$ cat config.mk
export PLATFORM = asap7
export DESIGN_NAME = alu_ctrl_md
export DESIGN_NICKNAME = d
export VERILOG_FILES = /design/src/rtl/alu_ctrl_pkg.sv /design/src/rtl/alu_md_seq.sv /design/src/rtl/alu_ctrl_md.sv
export SDC_FILE = /design/constraint.sdc
export NUM_CORES = 1
export LEC_CHECK = 0
export ABC_AREA = 1
export BUFFER_PORTS_ARGS = -buffer_cell BUFx2_ASAP7_75t_R
export CAP_MARGIN = 20
export CELL_PAD_IN_SITES_DETAIL_PLACEMENT = 1
export CELL_PAD_IN_SITES_GLOBAL_PLACEMENT = 1
export CORE_MARGIN = 1
export CORE_UTILIZATION = 38
export CORNER = TC
export DETAILED_ROUTE_END_ITERATION = 10
export HOLD_SLACK_MARGIN = 12.0
export PLACE_DENSITY = 0.77
export SLEW_MARGIN = 10
export SYNTH_ARGS = -nofsm -noshare
export SYNTH_HDL_FRONTEND = slang
export SYNTH_SLANG_ARGS = --single-unit
$ cat constraint.sdc
# times in ps, capacitances in fF
create_clock -name clk -period 260 [get_ports clk]
set_clock_uncertainty 15 [all_clocks]
set_input_delay 39 -clock clk [delete_from_list [all_inputs] [get_ports clk]]
set_output_delay 39 -clock clk [all_outputs]
set_load 2 [all_outputs]
$ cat src/rtl/alu_ctrl_pkg.sv
// alu_ctrl_pkg: shared definitions for the RV32IM ALU controller.
//   alu_class_e  : ALUOp class driven by the main decoder
//   OP_*         : 5-bit Operation codes seen by the EX-stage datapath
//   F7_*         : Funct7 encodings that select base, alternate and M ops
//   decode_t     : result bundle of the combinational decoder
//   alu_base_op  : shared R/I-type funct3 table (no alternate encodings)
//   md_op        : funct3 -> M-extension operation code
package alu_ctrl_pkg;

  typedef enum logic [2:0] {
    ALU_R      = 3'b000,
    ALU_MEM    = 3'b001,
    ALU_I      = 3'b010,
    ALU_JUMP   = 3'b011,
    ALU_BRANCH = 3'b100,
    ALU_AUIPC  = 3'b101,
    ALU_LUI    = 3'b110,
    ALU_RSVD   = 3'b111
  } alu_class_e;

  localparam logic [4:0] OP_AND    = 5'b00000;
  localparam logic [4:0] OP_OR     = 5'b00001;
  localparam logic [4:0] OP_ADD    = 5'b00010;
  localparam logic [4:0] OP_XOR    = 5'b00011;
  localparam logic [4:0] OP_SLL    = 5'b00100;
  localparam logic [4:0] OP_SRL    = 5'b00101;
  localparam logic [4:0] OP_SUB    = 5'b00110;
  localparam logic [4:0] OP_SRA    = 5'b00111;
  localparam logic [4:0] OP_BEQ    = 5'b01000;
  localparam logic [4:0] OP_BNE    = 5'b01001;
  localparam logic [4:0] OP_SLT    = 5'b01010;
  localparam logic [4:0] OP_BLT    = 5'b01010;
  localparam logic [4:0] OP_BGE    = 5'b01011;
  localparam logic [4:0] OP_SLTU   = 5'b01100;
  localparam logic [4:0] OP_BLTU   = 5'b01100;
  localparam logic [4:0] OP_BGEU   = 5'b01101;
  localparam logic [4:0] OP_LUI    = 5'b01110;
  localparam logic [4:0] OP_MUL    = 5'b10000;
  localparam logic [4:0] OP_MULH   = 5'b10001;
  localparam logic [4:0] OP_MULHSU = 5'b10010;
  localparam logic [4:0] OP_MULHU  = 5'b10011;
  localparam logic [4:0] OP_DIV    = 5'b10100;
  localparam logic [4:0] OP_DIVU   = 5'b10101;
  localparam logic [4:0] OP_REM    = 5'b10110;
  localparam logic [4:0] OP_REMU   = 5'b10111;

  localparam logic [6:0] F7_BASE   = 7'b0000000;
  localparam logic [6:0] F7_ALT    = 7'b0100000;
  localparam logic [6:0] F7_MULDIV = 7'b0000001;

  typedef struct packed {
    logic [4:0] op;
    logic       illegal;
    logic       is_m;
  } decode_t;

  // Funct3 table shared by R-type (Funct7=0) and I-type; shifts are
  // resolved by the caller because their Funct7 rules differ.
  function automatic logic [4:0] alu_base_op(input logic [2:0] f3);
    case (f3)
      3'b000:  return OP_ADD;
      3'b001:  return OP_SLL;
      3'b010:  return OP_SLT;
      3'b011:  return OP_SLTU;
      3'b100:  return OP_XOR;
      3'b101:  return OP_SRL;
      3'b110:  return OP_OR;
      default: return OP_AND;
    endcase
  endfunction

  function automatic logic [4:0] md_op(input logic [2:0] f3);
    case (f3)
      3'b000:  return OP_MUL;
      3'b001:  return OP_MULH;
      3'b010:  return OP_MULHSU;
      3'b011:  return OP_MULHU;
      3'b100:  return OP_DIV;
      3'b101:  return OP_DIVU;
      3'b110:  return OP_REM;
      default: return OP_REMU;
    endcase
  endfunction

endpackage

$ cat src/rtl/alu_md_seq.sv
// alu_md_seq: IDLE/BUSY latency sequencer for multi-cycle MUL/DIV ops.
//   clk, reset   : core clock, synchronous active-high reset
//   start_valid  : EX register holds a live M op
//   is_div       : that op is DIV/DIVU/REM/REMU (selects DIV_LAT)
//   flush        : abort the op in EX
//   stall        : hold ID and EX registers
//   md_start     : first EX cycle of an M op
//   md_busy      : sequencer is in BUSY
//   md_done      : final EX cycle of an M op
module alu_md_seq #(
  parameter int MUL_LAT = 3,
  parameter int DIV_LAT = 33,
  parameter int CNT_W   = $clog2(DIV_LAT + 1)
) (
  input  logic clk,
  input  logic reset,
  input  logic start_valid,
  input  logic is_div,
  input  logic flush,
  output logic stall,
  output logic md_start,
  output logic md_busy,
  output logic md_done
);

  typedef enum logic {IDLE, BUSY} state_e;

  // The first EX cycle is spent in IDLE, so BUSY counts down LAT-2..0.
  localparam logic [CNT_W-1:0] MUL_RELOAD = CNT_W'((MUL_LAT > 1) ? MUL_LAT - 2 : 0);
  localparam logic [CNT_W-1:0] DIV_RELOAD = CNT_W'((DIV_LAT > 1) ? DIV_LAT - 2 : 0);
  localparam bit MUL_ONE = (MUL_LAT == 1);
  localparam bit DIV_ONE = (DIV_LAT == 1);

  state_e           state;
  logic [CNT_W-1:0] count;
  logic             single;

  assign single  = is_div ? DIV_ONE : MUL_ONE;
  assign md_busy = (state == BUSY);

  // Handshake outputs must act in the same cycle the op reaches EX, so they
  // are decoded from state; a flush suppresses all of them.
  always_comb begin
    stall    = 1'b0;
    md_start = 1'b0;
    md_done  = 1'b0;
    if (!flush) begin
      if (state == IDLE && start_valid) begin
        md_start = 1'b1;
        if (single) md_done = 1'b1;
        else        stall   = 1'b1;
      end else if (state == BUSY) begin
        if (count != '0) stall   = 1'b1;
        else             md_done = 1'b1;
      end
    end
  end

  always_ff @(posedge clk) begin
    if (reset || flush) begin
      state <= IDLE;
      count <= '0;
    end else begin
      case (state)
        IDLE: begin
          if (start_valid && !single) begin
            state <= BUSY;
            count <= is_div ? DIV_RELOAD : MUL_RELOAD;
          end
        end
        BUSY: begin
          if (count != '0) count <= count - CNT_W'(1);
          else             state <= IDLE;
        end
        default: state <= IDLE;
      endcase
    end
  end

endmodule

$ cat src/rtl/alu_ctrl_md.sv
// alu_ctrl_md: RV32IM ALU controller with ID->EX register and M-op sequencing.
//   clk, reset        : core clock, synchronous active-high reset
//   in_valid          : ID-stage instruction valid
//   ALUOp/Funct7/Funct3 : decode inputs from the main decoder / instruction
//   flush             : kill EX contents (redirect)
//   in_ready          : ID may advance (= !stall)
//   ex_valid          : EX register holds a live op
//   Operation         : registered 5-bit ALU operation code
//   ex_illegal        : registered illegal-encoding flag
//   md_start/busy/done, stall : M-op sequencing handshake
module alu_ctrl_md
  import alu_ctrl_pkg::*;
#(
  parameter bit ENABLE_M = 1'b1,
  parameter int MUL_LAT  = 3,
  parameter int DIV_LAT  = 33,
  parameter int CNT_W    = $clog2(DIV_LAT + 1)
) (
  input  logic       clk,
  input  logic       reset,
  input  logic       in_valid,
  input  logic [2:0] ALUOp,
  input  logic [6:0] Funct7,
  input  logic [2:0] Funct3,
  input  logic       flush,
  output logic       in_ready,
  output logic       ex_valid,
  output logic [4:0] Operation,
  output logic       ex_illegal,
  output logic       md_start,
  output logic       md_busy,
  output logic       md_done,
  output logic       stall
);

  decode_t dec;
  logic    ex_is_m;

  // Illegal encodings leave op at ADD so EX still sees a harmless operation.
  always_comb begin
    dec = '{op: OP_ADD, illegal: 1'b0, is_m: 1'b0};
    case (alu_class_e'(ALUOp))
      ALU_R: begin
        if (ENABLE_M && Funct7 == F7_MULDIV) begin
          dec.op   = md_op(Funct3);
          dec.is_m = 1'b1;
        end else if (Funct7 == F7_BASE) begin
          dec.op = alu_base_op(Funct3);
        end else if (Funct7 == F7_ALT && Funct3 == 3'b000) begin
          dec.op = OP_SUB;
        end else if (Funct7 == F7_ALT && Funct3 == 3'b101) begin
          dec.op = OP_SRA;
        end else begin
          dec.illegal = 1'b1;
        end
      end
      ALU_I: begin
        if (Funct3 == 3'b001) begin
          if (Funct7 == F7_BASE) dec.op = OP_SLL;
          else                   dec.illegal = 1'b1;
        end else if (Funct3 == 3'b101) begin
          if (Funct7 == F7_BASE)     dec.op = OP_SRL;
          else if (Funct7 == F7_ALT) dec.op = OP_SRA;
          else                       dec.illegal = 1'b1;
        end else begin
          dec.op = alu_base_op(Funct3);
        end
      end
      ALU_BRANCH: begin
        case (Funct3)
          3'b000:  dec.op = OP_BEQ;
          3'b001:  dec.op = OP_BNE;
          3'b100:  dec.op = OP_BLT;
          3'b101:  dec.op = OP_BGE;
          3'b110:  dec.op = OP_BLTU;
          3'b111:  dec.op = OP_BGEU;
          default: dec.illegal = 1'b1;
        endcase
      end
      ALU_MEM, ALU_JUMP, ALU_AUIPC: dec.op = OP_ADD;
      ALU_LUI:  dec.op = OP_LUI;
      default:  dec.illegal = 1'b1;
    endcase
  end

  // EX register: flush beats stall; a bubble still captures the decode but
  // is marked not-valid and never starts the sequencer.
  always_ff @(posedge clk) begin
    if (reset) begin
      ex_valid   <= 1'b0;
      Operation  <= OP_AND;
      ex_illegal <= 1'b0;
      ex_is_m    <= 1'b0;
    end else if (flush) begin
      ex_valid <= 1'b0;
      ex_is_m  <= 1'b0;
    end else if (!stall) begin
      ex_valid   <= in_valid;
      Operation  <= dec.op;
      ex_illegal <= dec.illegal;
      ex_is_m    <= in_valid & dec.is_m;
    end
  end

  alu_md_seq #(
    .MUL_LAT(MUL_LAT),
    .DIV_LAT(DIV_LAT),
    .CNT_W  (CNT_W)
  ) u_seq (
    .clk        (clk),
    .reset      (reset),
    .start_valid(ex_valid & ex_is_m),
    .is_div     (Operation[2]),
    .flush      (flush),
    .stall      (stall),
    .md_start   (md_start),
    .md_busy    (md_busy),
    .md_done    (md_done)
  );

  assign in_ready = ~stall;

endmodule

==> results.toml <==
[outcome]
status = "complete, but fails checks"
violations = "negative setup slack"

[floorplan]
floorplan.initialDensity_pct = 40.2
core_um2 = 47.4
fp.dieW_um = 9.08
die_h_um = 9.08
rows = 25
dieArea_um2 = 82.4
ioPinCount = 29

[critical_path]
crit_path_max_fanout = 3
cp.arrival_ps = 235
critPathRequiredTime_ps = 206
start_kind = "flop"
r2r_cells = 9
cp-end-kind = "output pin"
path_class = "flop to output pin"

[cts]
clk_latency_ps = 45
numCtsBuffers = 3
cts_tree = "built"
cts_buffer_depth = 2
h-tree-depth = 1
clkSinkCount = 15
clkTransAtPathRegs_ps = 32
root_buffer = "BUFx2"

[placement]
post-dp-hpwl_um = 333
gp_congestion = 0.518
portBuffers = 28
dp_slack_ps = 2.86

[logic_synthesis]
yosysUniqueCellTypes = 29
yosysWarnings = 1
avgSynthCellArea_um2 = 0.111
synth_cells = 171
syn-num-nets = 188
syn-cell-area_um2 = 19.0
yosys_register_bits = 15
synth_seq_area_share_pct = 23.0

[global_route]
grt_pass1_vias = 1542
grt_max_degree = 10
overflow = 0
grt_use_total_pct = 6.49
grt_pass1_wl_um = 668

[hold_path]
holdPathStages = 4
hp-class = "input port to flop"

[route]
dr.pass1.iters = 2
vias = 1485
first_iter_violations = 21
m2Wirelength_um = 163
vias_per_cell = 5.52
drt_wl_total_um = 398
wl_per_cell_um = 1.48
top_layer_used = "M5"
m4_length_um = 20
drc = 0
m3_length_um = 203
ant_nets = 0

[run]
drv_cap = 0

[sta]
final.setup.tns_ps = -168
worst_slack_ps = -29.3
maxSlewHeadroom_pct = 74.5
hold_viol = 0
fin_crit_ps = 289
maxSlewViolCount = 0
setup_viol = 10
worst_pin_slew_ps = 81.6
max_freq_mhz = 3460
rsz0062_at_grt = "true"
period_share_pct = 111

[pwr]
p_leak_nw = 22.8
powerDensity_nw_per_um2 = 6610
peakVddDrop_mv = 2.33
power.total_w = 0.000163

[cells_and_area]
fin_nets = 237
antenna_cells = 0
layout_common_cells = "BUFx2 (30), INVx1 (29), NAND2x1 (23), NOR2x1 (22)"
final_core_util_pct = 52.0
drive_above_1_share_pct = 34.2
fillCellCount = 366
final_common_cell = "BUFx2"
synthToLayoutAreaGrowth_pct = 29.5
-- area by class of cell --
class	count	area, um2	area share (%)
flip-flops and latches	15	4.37	17.7
clock buffers	4	0.423	1.71
inverters	34	1.65	6.68
multi-input cells	118	12.7	51.6
well taps	50	1.46	5.91
repair buffers	48	4.04	16.4
-- state kept, by name (all words and copies together), names as in the netlist --
| register | flops |
|---|---|
| u_seq.md_busy | 1 |
| Operation | 5 |
| ex_is_m | 1 |
| ex_valid | 1 |
| u_seq.count | 6 |
| ex_illegal | 1 |
-- kinds of logic after synthesis --
kind of cell / Yosys count / share of synthesized area [%]
simple gates: 68 / 35.9
compound gates: 47 / 28.3
buf+inv: 38 / 10.3
flops: 15 / 23.0
xor+xnor: 3 / 2.53
-- layer usage --
metal / up-vias / track usage (%)
M7: - / 0
M6: 0 / 0
M5: 0 / 2.16
M4: 16 / 1.29
M3: 47 / 14.0
M2: 786 / 13.7
M1: 636 / -
-- worst max-delay path: stages (launching register included) --
cell and delay (ps):
DFFHQNx1 65, NAND2x2 24, NOR3x2 19, NAND3x2 20, NAND2x2 15, NOR2x2 19, INVx6 9, BUFx6f 17
-- where the power goes --
group / total [W] / internal (W) / switching, W
logic: 0.0000404 / 0.0000157 / 0.0000248
clock network: 0.0000518 / 0.0000279 / 0.0000238
registers: 0.0000707 / 0.0000698 / 0.000000817
total: 0.000163 / 0.000113 / 0.0000494
-- Yosys cell counts, drive strengths merged --
library cell	instances	area, um2
NAND2	25	2.30
AO21	8	0.714
OAI21	14	1.63
NOR3	3	0.612
OAI22	2	0.292
INV	34	1.65
OA21	3	0.306
BUF	4	0.306
AND2	4	0.350
AND4	1	0.102
DFFHQN	15	4.37
AOI21	17	1.98
OR2	1	0.0875
OR3	5	0.437
NAND3	3	0.612
OA211	1	0.117
AND3	3	0.262
NOR2	23	2.07
XOR2	3	0.481
AOI211	2	0.350
-- timing repair --
item                                    4_1_cts  5_1_grt
gates cloned                                  0        0
gates resized for setup                      11        1
endpoints found under the setup margin        4       13
setup buffers                                 9        1
pin swaps                                     4        5
endpoints found under the hold margin         3        0
hold buffers                                  3        0
-- final timing paths --
kind                       start           end  slack, ps
setup / recovery  u_seq.count[0]      in_ready        -29
hold / removal          in_valid      ex_valid         16
setup reg to reg  u_seq.count[1]  Operation[2]        -15
hold reg to reg     Operation[4]  Operation[4]         38
-- metrics by stage --
step / hold slack (ps) / instances / instance area, um2
2_1_floorplan: 19.7 / 171 / 19.0
3_3_place_gp: 38.0 / 253 / 22.9
5_1_grt: 14.4 / 269 / 24.7
6_report: 15.6 / 269 / 24.7
3_5_place_dp: 38.8 / 253 / 22.9
4_1_cts: 15.2 / 269 / 24.7
No activity file was read; power rests on OpenSTA's default activity.
